**config.mk**
```make
export PLATFORM = asap7
export DESIGN_NAME = ctr_seq
export DESIGN_NICKNAME = d
export VERILOG_FILES = /design/src/rtl/ctr_seq.sv
export SDC_FILE = /design/constraint.sdc
export NUM_CORES = 1
export LEC_CHECK = 0
export BUFFER_PORTS_ARGS = -buffer_cell BUFx2_ASAP7_75t_R
export CORE_MARGIN = 1
export CORE_UTILIZATION = 60
export CORNER = TC
export CTS_BUF_LIST = BUFx4_ASAP7_75t_R
export DETAILED_ROUTE_END_ITERATION = 7
export PLACE_DENSITY = 0.81
export SETUP_SLACK_MARGIN = 10.0
export SYNTH_ARGS = -nofsm -noshare
export SYNTH_HDL_FRONTEND = slang
export SYNTH_SLANG_ARGS = --single-unit
```
**constraint.sdc**
```tcl
# times in ps, capacitances in fF
create_clock -name clk -period 1160 [get_ports clk]
set_clock_uncertainty 20 [all_clocks]
set_input_delay 0 -clock clk [delete_from_list [all_inputs] [get_ports clk]]
set_output_delay 0 -clock clk [all_outputs]
set_load 2 [all_outputs]
```
**src/rtl/ctr_seq.sv**
```systemverilog
// ctr_seq: command-driven sequencer for a WIDTH-bit up/down counter (one-shot, auto-reload, ping-pong).
// Optional tick prescaler is enabled by defining CTR_SEQ_PRESCALE_EN.
module ctr_seq #(
    parameter int WIDTH    = 10,
    parameter int PRESCALE = 4
) (
    input  logic             clk,
    input  logic             rst,
    input  logic             cmd_valid,
    output logic             cmd_ready,
    input  logic [1:0]       cmd_op,
    input  logic [1:0]       cfg_mode,
    input  logic [WIDTH-1:0] cfg_limit,
    input  logic             tick,
    output logic [WIDTH-1:0] count,
    output logic             count_dir,
    output logic             busy,
    output logic             tc_pulse,
    output logic             done
);

    typedef enum logic [2:0] {
        S_IDLE,
        S_LOAD,
        S_RUN,
        S_PAUSE,
        S_DONE
    } state_t;

    localparam logic [1:0] OP_NOP   = 2'b00;
    localparam logic [1:0] OP_START = 2'b01;
    localparam logic [1:0] OP_STOP  = 2'b10;
    localparam logic [1:0] OP_PAUSE = 2'b11;

    localparam logic [1:0] M_UP  = 2'b00;
    localparam logic [1:0] M_DN  = 2'b01;
    localparam logic [1:0] M_RLD = 2'b10;

    localparam logic [WIDTH-1:0] ONE = WIDTH'(1);

    state_t           state_q, state_d;
    logic [WIDTH-1:0] count_q, count_d;
    logic [WIDTH-1:0] limit_q, limit_d;
    logic [1:0]       mode_q, mode_d;
    logic             dir_q, dir_d;
    logic             tc_q, tc_d;
    logic             done_q, done_d;

    logic             accept;
    logic [1:0]       op;
    logic             step;
    logic [WIDTH-1:0] up_val, dn_val;

    // An unaccepted request behaves exactly like a NOP.
    assign accept = cmd_valid && (state_q != S_LOAD);
    assign op     = accept ? cmd_op : OP_NOP;

    // Saturating neighbours keep limit == 0 from wrapping.
    assign up_val = (count_q == limit_q) ? count_q : count_q + ONE;
    assign dn_val = (count_q == '0) ? count_q : count_q - ONE;

`ifdef CTR_SEQ_PRESCALE_EN
    localparam int            PW       = (PRESCALE > 1) ? $clog2(PRESCALE) : 1;
    localparam logic [PW-1:0] PRE_LAST = PW'(PRESCALE - 1);
    localparam logic [PW-1:0] PRE_ONE  = PW'(1);

    logic [PW-1:0] pre_q, pre_d;

    always_comb begin
        pre_d = pre_q;
        if (op == OP_START || op == OP_STOP || state_q == S_LOAD) begin
            pre_d = '0;
        end else if (state_q == S_RUN && op == OP_NOP && tick) begin
            pre_d = (pre_q == PRE_LAST) ? '0 : pre_q + PRE_ONE;
        end
    end

    assign step = (state_q == S_RUN) && (op == OP_NOP) && tick && (pre_q == PRE_LAST);

    always_ff @(posedge clk) begin
        if (rst) begin
            pre_q <= '0;
        end else begin
            pre_q <= pre_d;
        end
    end
`else
    assign step = (state_q == S_RUN) && (op == OP_NOP) && tick;
`endif

    always_comb begin
        state_d = state_q;
        count_d = count_q;
        dir_d   = dir_q;
        tc_d    = 1'b0;
        done_d  = done_q;
        mode_d  = mode_q;
        limit_d = limit_q;
        case (op)
            OP_START: begin
                mode_d  = cfg_mode;
                limit_d = cfg_limit;
                done_d  = 1'b0;
                state_d = S_LOAD;
            end
            OP_STOP: begin
                state_d = S_IDLE;
            end
            OP_PAUSE: begin
                if (state_q == S_RUN) begin
                    state_d = S_PAUSE;
                end else if (state_q == S_PAUSE) begin
                    state_d = S_RUN;
                end
            end
            default: begin
                if (state_q == S_LOAD) begin
                    count_d = (mode_q == M_DN) ? limit_q : '0;
                    dir_d   = (mode_q == M_DN);
                    state_d = S_RUN;
                end else if (step) begin
                    case (mode_q)
                        M_UP: begin
                            count_d = up_val;
                            if (up_val == limit_q) begin
                                tc_d    = 1'b1;
                                done_d  = 1'b1;
                                state_d = S_DONE;
                            end
                        end
                        M_DN: begin
                            count_d = dn_val;
                            if (dn_val == '0) begin
                                tc_d    = 1'b1;
                                done_d  = 1'b1;
                                state_d = S_DONE;
                            end
                        end
                        M_RLD: begin
                            if (count_q == limit_q) begin
                                count_d = '0;
                                tc_d    = 1'b1;
                            end else begin
                                count_d = count_q + ONE;
                            end
                        end
                        default: begin
                            // Ping-pong: the direction flips on the step that lands on an end.
                            if (!dir_q) begin
                                count_d = up_val;
                                if (up_val == limit_q) begin
                                    tc_d  = 1'b1;
                                    dir_d = 1'b1;
                                end
                            end else begin
                                count_d = dn_val;
                                if (dn_val == '0) begin
                                    tc_d  = 1'b1;
                                    dir_d = 1'b0;
                                end
                            end
                        end
                    endcase
                end
            end
        endcase
    end

    always_ff @(posedge clk) begin
        if (rst) begin
            state_q <= S_IDLE;
            count_q <= '0;
            dir_q   <= 1'b0;
            tc_q    <= 1'b0;
            done_q  <= 1'b0;
            mode_q  <= '0;
            limit_q <= '0;
        end else begin
            state_q <= state_d;
            count_q <= count_d;
            dir_q   <= dir_d;
            tc_q    <= tc_d;
            done_q  <= done_d;
            mode_q  <= mode_d;
            limit_q <= limit_d;
        end
    end

    assign cmd_ready = (state_q != S_LOAD);
    assign busy      = (state_q == S_LOAD) || (state_q == S_RUN) || (state_q == S_PAUSE);
    assign count     = count_q;
    assign count_dir = dir_q;
    assign tc_pulse  = tc_q;
    assign done      = done_q;

endmodule

```
==> summary.txt, run 1 <==
Run status
  • Status: complete, no violations

Power
  • Combinational share of power: 48.7%
  • Int Pwr: 61.2 µW
  • Maximum vdd drop: 847 µV
  • Net Switching: 36.3 µW
  • Clk pwr share: 14.3%
  • Power Dens Cells: 2370 nW/µm²
  • Switching share of power: 37.2%
  • Flop pwr share: 37.1%
  • LEAKAGE: 0.0373 µW

Routing
  • DRT iter0 DRCs: 88
  • Wire per inst: 1.98 µm
  • Routed wire length: 811 µm
  • Drt via density: 7.47
  • Via count: 3062
  • DR pass1 iterations: 7
  • Post-route ant nets: 0
  • DRC Markers: 0

Clock network
  • CTS tree: built
  • TritonCTS Sinks: 28
  • Worst skew pair latency: 57 ps
  • Root buffer cell: BUFx4
  • Post-CTS sizing: 0
  • CTS clock-pin slew for the worst setup and hold paths: 32 ps
  • CTS Buffer Depth: 2
  • Inserted Clock Buffers: 3
  • H-Tree Depth: 1

Worst setup path
  • Crit path launch type: register
  • Crit path max fanout: 16
  • Reg-to-Reg End: count[6]
  • Flop-to-flop setup slack: 645 ps
  • Reg-to-Reg Start: count[5]
  • Crit path arrival time: 541 ps
  • WP data required: 1186 ps
  • Setup CP Type: reg -> reg
  • Worst setup EP type: register
  • Cells on worst reg2reg path: 10

STA
  • Slew @ Worst Pin: 201 ps
  • Final setup viols: 0
  • Fmax: 1940 MHz
  • Final period utilization: 44.4%
  • Setup TNS: 0 ps
  • Unrepaired setup endpoints after global routing: no
  • Max transition margin: 37.1%
  • Period minus WS final: 515 ps
  • Final hold viol count: 0
  • Final hold slack: 2.19 ps
  • Max-slew violation count: 0

Yosys
  • Ranking of synthesized cells by area: DFFHQNx1 23%, OA211x2 8.9%, NAND2x1 5.7%, XNOR2x2 5.0%, AND3x1 4.5%
  • Yosys cell types: 39
  • Ys Warns: 1
  • Asr flop ratio synth: 0%
  • Cells after Synth: 289
  • Post-synth top area share: 23.2%
  • Synthesis-stage register bit count: 28
  • Post-synthesis sequential area ratio: 23.2%
  • Mapped cell area: 35.2 µm²
  • Synth Flop Type: DFFHQNx1
  • Post-Syn Nets: 307
  • Cell taking the most area after synthesis: DFFHQNx1
  • Mean Syn Cell Area: 0.122 µm²

Global routing
  • Number of global-route vias before repair: 2840
  • First-pass GRT wire length: 1.30 mm
  • Overall Global Routing Usage: 11.1%
  • Grt total ovfl: 0
  • Largest net degree at the start of global routing: 26

Min path
  • Hold Crit Class: in -> reg
  • Hold Path Depth: 5
  • Worst hold path endpoint: limit_q[4]
  • Hold Crit Start: cfg_limit[4]

Place
  • Port Buffers: 32
  • Cell count after placement: 358
  • RePlAce Congestion: 0.571
  • Placed cell area: 37.3 µm²
  • Final HPWL from detailed placement: 546 µm

Run
  • Max cap viols: 0

Floorplan
  • Die W: 9.66 µm
  • Site Rows: 28
  • Io pins: 33
  • Die footprint: 93.4 µm²
  • Die Y: 9.66 µm
  • Core area: 57.6 µm²
  • Initial Util: 61.2%

Final layout
  • Layout area overhead: 16.9%
  • Ant diodes: 0
  • Share of post-route cells with drive strength above 1: 46.9%
  • Design Area, Final: 41.2 µm²
  • Fin nets: 373
  • Final std cells w/o fill: 410
## how the worst max path moves through the flow
| stage | start | to | slack, ps | cells after the start |
|---|---|---|---|---|
| 3_5_place_dp | count[5] | state_q[0] | 674 | 9 |
| 6_report | count[5] | count[6] | 645 | 10 |
| 2_1_floorplan | count[7] | state_q[0] | 750 | 10 |
| 5_1_grt | count[5] | count[6] | 639 | 10 |
| 4_1_cts | count[5] | count[6] | 653 | 10 |
| 3_3_place_gp | count[5] | state_q[0] | 681 | 9 |
## cell type report
class / count / area (µm²)
multi-input combinational: 211 / 23.9
inverter: 31 / 1.36
tap: 56 / 1.63
clock buffer: 3 / 0.306
fill: 302 / 16.4
clock inverter: 1 / 0.0583
sequential: 28 / 8.16
timing repair buffer: 80 / 5.83
## cells in the final DEF, fill, tap and decap left out, drive strengths merged
master  synthesis  routed
NOR2           12      12
AND3           18      18
OA31            1       1
AOI211          5       5
DFFHQN         28      28
AOI21           4       4
XNOR2          12      12
OAI21           5       5
OR2             5       5
NOR3            3       3
OA21            9       9
OR5             1       1
INV            31      32
AND2           13      13
OR3             8       8
OA211          27      27
AND5            6       6
BUF            19      83
OAI22           2       2
OR4             6       6
NAND3           1       1
AO22            2       2
AO221           7       7
NAND2          24      24
AO32            6       6
AND4            4       4
XOR2           10      10
OA221           1       1
OA22            2       2
AO21           17      17
## power groups by stage
| stage | clock [µW] | sequential (µW) | combinational, µW |
|---|---|---|---|
| floorplan | 0 | 34.5 | 42.8 |
| global placement | 0 | 37.3 | 43.7 |
| detailed placement | 0 | 37.3 | 44.0 |
| CTS | 14.0 | 36.1 | 47.0 |
| global route | 14.7 | 36.4 | 49.2 |
| finish | 13.9 | 36.2 | 47.5 |
## timing repair
action | CTS | global route
hold endpoints to repair | 18 | 0
hold buffers | 48 | 0
setup buffers | 0 | 0
## per-layer routing
| metal | global-route usage, % | wire length [µm] |
|---|---|---|
| M7 | 0 | 0 |
| M6 | 0 | 0 |
| M5 | 3.83 | 36 |
| M4 | 3.04 | 108 |
| M3 | 22.2 | 383 |
| M2 | 24.7 | 283 |
## sequential cells by signal (all words and copies together), names as in the netlist
register,count
count,10
limit_q,10
state_q,3
mode_q,2
count_dir,1
done,1
tc_pulse,1
## stage by stage
stage	worst slack [ps]	power [µW]	util (%)
finish	645	97.6	71.6
global route	639	100	71.6
CTS	653	97.1	71.6
detailed placement	674	81.3	64.9
global placement	681	81.0	64.9
floorplan	750	77.3	-
## cells in the mapped netlist, types with 2 or more instances
| cell | n |
|---|---|
| BUFx3 | 2 |
| OAI22x1 | 2 |
| AOI21x1 | 4 |
| NOR3x1 | 3 |
| AO32x1 | 6 |
| OA21x2 | 9 |
| AND3x1 | 18 |
| OR3x1 | 8 |
| AOI211x1 | 5 |
| AO22x1 | 2 |
| XOR2x2 | 9 |
| XNOR2x2 | 11 |
| OAI21x1 | 5 |
| OA22x2 | 2 |
| NAND2x1 | 23 |
| BUFx4f | 2 |
| OR2x2 | 5 |
| DFFHQNx1 | 28 |
| OA211x2 | 27 |
| OR4x1 | 4 |
| AND5x1 | 5 |
| AO221x1 | 7 |
| BUFx6f | 5 |
| AO21x1 | 17 |
| OR4x2 | 2 |
| AND2x2 | 12 |
| INVx1 | 31 |
| NOR2x1 | 12 |
| BUFx2 | 10 |
| AND4x1 | 4 |
## worst max-delay path, cell delays in order (launching register included)
cell,delay [ps]
DFFHQNx1,112
XOR2x2,40
OR4x2,57
OR3x1,66
AND2x2,46
XNOR2x1,22
OA211x2,32
OR3x1,29
OA211x2,39
AOI211x1,15
BUFx2,23
## cell families (layout without fill, tap and decap cells)
| logic type | count (synthesis) | in the layout | share of synthesized area (%) |
|---|---|---|---|
| flops | 28 | 28 | 23.2 |
| xor+xnor | 22 | 22 | 10.1 |
| simple gates | 101 | 101 | 27.8 |
| buf+inv | 50 | 115 | 9.14 |
| compound gates | 88 | 88 | 29.8 |
(Power assumes the default switching activity.)
==> inputs of run 2 (changes only) <==
Settings changed: CORE_UTILIZATION 60 to 55, PLACE_DENSITY 0.81 to 0.79.
Clock period 1160 ps to 460 ps, I/O delays scaled along.
==> summary.txt, run 2 (synthesized netlist as in run 1, its figures left out) <==
Run
  • Max cap viols: 0

Worst setup path
  • Reg-to-Reg Start: count[2]
  • WP data required: 495 ps
  • Crit path max fanout: 10
  • Crit path from: count[2]
  • Setup CP Type: reg -> reg
  • Crit path arrival time: 476 ps
  • Worst setup EP type: register
  • Crit path launch type: register

Floorplan
  • Io pins: 33
  • Die W: 10.0 µm
  • Die footprint: 100 µm²
  • Core area: 62.2 µm²
  • Site Rows: 29
  • Die Y: 10.0 µm
  • Initial Util: 56.7%

Routing
  • Via count: 3178
  • DR pass1 iterations: 4
  • Routed wire length: 853 µm
  • Post-route ant nets: 0
  • Wire per inst: 2.00 µm
  • Drt via density: 7.44
  • DRC Markers: 0
  • DRT iter0 DRCs: 52

Global routing
  • M4 Resource Use GR: 3.25%
  • Number of global-route vias before repair: 2976
  • First-pass GRT wire length: 1.39 mm
  • GR Layer Usage M2: 25.3%
  • Overall Global Routing Usage: 10.7%
  • Routing usage on M3: 20.1%
  • Global route hottest layer: M2
  • Grt total ovfl: 0
  • Largest net degree at the start of global routing: 26

STA
  • Max transition margin: 35.0%
  • Final hold slack: 1.81 ps
  • Setup TNS: 0 ps
  • Fmax: 2270 MHz
  • Final period utilization: 95.8%
  • Final setup viols: 0
  • Period minus WS final: 441 ps
  • Final hold viol count: 0
  • Slew @ Worst Pin: 208 ps
  • Unrepaired setup endpoints after global routing: no
  • Max-slew violation count: 0

Power
  • Net Switching: 92.9 µW
  • LEAKAGE: 0.0401 µW
  • Maximum vdd drop: 1980 µV
  • Flop pwr share: 33.8%
  • Clk pwr share: 13.4%
  • Switching share of power: 36.8%
  • Combinational share of power: 52.8%
  • Power Dens Cells: 5920 nW/µm²
  • Int Pwr: 159 µW

Clock network
  • Inserted Clock Buffers: 3
  • CTS Buffer Depth: 2
  • CTS tree: built
  • CTS clock-pin slew for the worst setup and hold paths: 30 ps
  • Root buffer cell: BUFx4
  • Post-CTS sizing: 0
  • Hold_buf cts: 47
  • Worst skew pair latency: 56 ps
  • H-Tree Depth: 1
  • Post-CTS setup buffer count: 0
  • TritonCTS Sinks: 28

Place
  • RePlAce Congestion: 0.606
  • Final HPWL from detailed placement: 609 µm
  • Port Buffers: 32

Min path
  • Hold Crit Start: cmd_op[1]
  • Hold Crit Class: in -> reg

Run status
  • Status: complete, no violations

Final layout
  • Storage cell area: 8.16 µm²
  • Multi-input gate area: 23.9 µm²
  • Final design utilization: 68.6%
  • Fin nets: 389
  • Layout fillers: 303
  • Layout area overhead: 20.9%
  • Ant diodes: 0
  • Commonest non-fill, non-tap cell in the layout: BUFx2
  • Most frequent cells in the layout: 79 x BUFx2, 31 x INVx1, 28 x DFFHQNx1, 27 x OA211x2, 23 x NAND2x1
  • Share of post-route cells with drive strength above 1: 49.1%
## run 2: cell count changes in the layout (fill, tap and decap cells not counted)
cell   change
BUFx3     +17
BUFx2      -1
INVx2      -1
## run 2: area by class of cell
class,count,area share [%]
multi-input cells,211,56.0
flip-flops and latches,28,19.2
repair buffers,96,17.0
well taps,58,3.97
inverters,31,3.18
clock buffers,3,0.718
## run 2: final timing paths
path	end	slack, ps	cells past startpoint
hold reg to reg	done	61	2
setup / recovery	state_q[0]	19	9
setup reg to reg	state_q[0]	19	9
hold / removal	state_q[1]	2	4
## run 2: worst max-delay path, cell delays in order (launching register included)
cell	delay, ps
DFFHQNx1	89
AND5x1	67
AND4x1	50
OA221x2	27
AND5x1	52
AND3x1	36
AO21x1	25
AOI21x1	16
AO32x1	35
AND2x4	19
## run 2: metrics by stage
| stage | instances | area [µm²] | setup slack, ps | total power [µW] |
|---|---|---|---|---|
| after detailed placement | 377 | 38.9 | 25.6 | 212 |
| after global routing | 427 | 42.6 | 14.8 | 259 |
| after floorplan | 289 | 35.2 | 50.5 | 195 |
| after global placement | 377 | 38.9 | 24.4 | 212 |
| final | 427 | 42.6 | 19.5 | 252 |
| after CTS | 427 | 42.6 | 24.1 | 250 |
## run 2: power by group through the flow
stage | Sequential, µW | Clock [µW] | Combinational [µW]
finish | 85.3 | 33.7 | 133
global route | 85.6 | 35.7 | 138
CTS | 85.2 | 33.8 | 131
detailed placement | 88.4 | 0 | 124
global placement | 88.3 | 0 | 123
floorplan | 87.1 | 0 | 108
## run 2: metal layers
layer / up-vias / wire, µm
M5: 0 / 33
M1: 1201 / -
M4: 40 / 112
M3: 266 / 392
M7: - / 0
M6: 0 / 0
M2: 1671 / 314
==> inputs of run 3 (changes only) <==
Settings changed: CORE_UTILIZATION 55 to 60, HOLD_SLACK_MARGIN set to 3.0, PLACE_DENSITY 0.79 to 0.81, SETUP_SLACK_MARGIN 10.0 to 50.0.
Clock period 460 ps to 490 ps, I/O delays scaled along.
==> summary.txt, run 3 (synthesized netlist as in run 1, its figures left out) <==
Clock network
  • H-Tree Depth: 1
  • CTS tree: built
  • CTS clock-pin slew for the worst setup and hold paths: 30 ps
  • CTS Buffer Depth: 2
  • Inserted Clock Buffers: 3
  • Root buffer cell: BUFx4
  • Worst skew pair latency: 56 ps
  • TritonCTS Sinks: 28

STA
  • Unrepaired setup endpoints after global routing: no
  • Max transition margin: 36.7%
  • Final hold viol count: 0
  • Final hold slack: 2.54 ps
  • Final setup viols: 0
  • Final period utilization: 88.6%
  • Max-slew violation count: 0
  • Fmax: 2300 MHz
  • Setup TNS: 0 ps
  • Slew @ Worst Pin: 203 ps
  • Period minus WS final: 434 ps

Routing
  • Post-route ant nets: 0
  • M2 Wirelength: 297 µm
  • DRC Markers: 0
  • Drt via density: 7.38
  • Wire per inst: 2.04 µm
  • M4 wire len: 116 µm
  • Via count: 3157
  • DRT iter0 DRCs: 106
  • M3 Wirelength: 442 µm
  • DR pass1 iterations: 4
  • Routed wire length: 875 µm

Power
  • Power Dens Cells: 5640 nW/µm²
  • LEAKAGE: 0.0410 µW
  • Maximum vdd drop: 1590 µV
  • Pwr Total: 242 µW

Worst setup path
  • Crit path launch type: register
  • Crit path max fanout: 6
  • WP data required: 514 ps
  • Worst setup EP type: register
  • Crit path arrival time: 458 ps
  • Setup CP Type: reg -> reg

Floorplan
  • Core area: 57.6 µm²
  • Die W: 9.66 µm
  • Die footprint: 93.4 µm²
  • Die Y: 9.66 µm
  • Io pins: 33
  • Site Rows: 28
  • Initial Util: 61.2%

Global routing
  • Largest net degree at the start of global routing: 26
  • Number of global-route vias before repair: 2732
  • First-pass GRT wire length: 1.33 mm
  • Grt total ovfl: 0
  • Overall Global Routing Usage: 11.7%

Final layout
  • Commonest non-fill, non-tap cell in the layout: BUFx2
  • Layout area overhead: 21.8%
  • Fin nets: 392
  • Share of post-route cells with drive strength above 1: 50.3%
  • Most frequent cells in the layout: 78 x BUFx2, 31 x INVx1, 27 x OA211x2, 27 x DFFHQNx1, 23 x NAND2x1
  • Final std cells w/o fill: 428
  • Ant diodes: 0

Place
  • Final HPWL from detailed placement: 605 µm
  • Cell count after placement: 368
  • RePlAce Congestion: 0.579
  • Port Buffers: 32

Run
  • Max cap viols: 0

Run status
  • Status: complete, no violations

Min path
  • Hold Crit Class: in -> reg
-- run 3: cell count changes in the layout (fill, tap and decap cells not counted), sizes merged --
cell / delta
BUF: +3
-- run 3: layer usage --
| metal | share of wire (%) | vias to the layer above | track usage [%] |
|---|---|---|---|
| M6 | 0 | 0 | 0 |
| M4 | 13 | 20 | 3.22 |
| M7 | 0 | - | 0 |
| M3 | 51 | 269 | 23.8 |
| M5 | 2.1 | 0 | 2.70 |
| M1 | - | 1206 | - |
| M2 | 34 | 1662 | 26.7 |
-- run 3: critical path, cell delays in order, from the launching register on --
cell and delay (ps):
DFFHQNx1 74, XOR2x2 40, OR4x2 57, NOR3x1 34, BUFx3 31, OR3x1 17, AND3x1 33, AND2x2 24
AND5x1 38, OA21x2 25, OA211x2 27
-- run 3: path summary, 6_finish.rpt --
check | startpoint | endpoint | slack [ps] | cells after the start
max reg2reg | count[4] | done | 56 | 10
min reg2reg | done | done | 57 | 2
max | count[4] | done | 56 | 10
min | cfg_limit[8] | limit_q[8] | 3 | 5
-- run 3: where the power goes --
group	internal, µW	switching [µW]	leakage (µW)	total (µW)
sequential	74.5	5.85	0.00627	80.3
clock	11.3	20.4	0.000358	31.7
combinational	67.5	62.7	0.0344	130
total	153	88.9	0.0410	242
-- run 3: area by class of cell --
class                           count  area [µm²]
Sequential cell                    28        8.18
Timing Repair Buffer               99        7.58
Multi-Input combinational cell    211        23.9
Fill cell                         278        14.6
Inverter                           31        1.36
Clock buffer                        3       0.306
Tap cell                           56        1.63
-- run 3: what timing repair did --
item                                   4_1_cts  5_1_grt
pin swaps                                    0        2
gates resized for setup                      1        2
endpoints found under the hold margin       18        0
setup endpoints to repair                    2        6
setup buffers                                1       10
hold buffers                                46        0
-- run 3: stage by stage --
stage               utilization (%)  setup WS [ps]  instance area [µm²]
floorplan                         -           80.5                 35.2
global placement               66.4           48.5                 38.2
detailed placement             66.4           43.6                 38.2
CTS                            72.9           50.8                 42.0
global route                   74.6           51.2                 42.9
finish                         74.6           55.9                 42.9
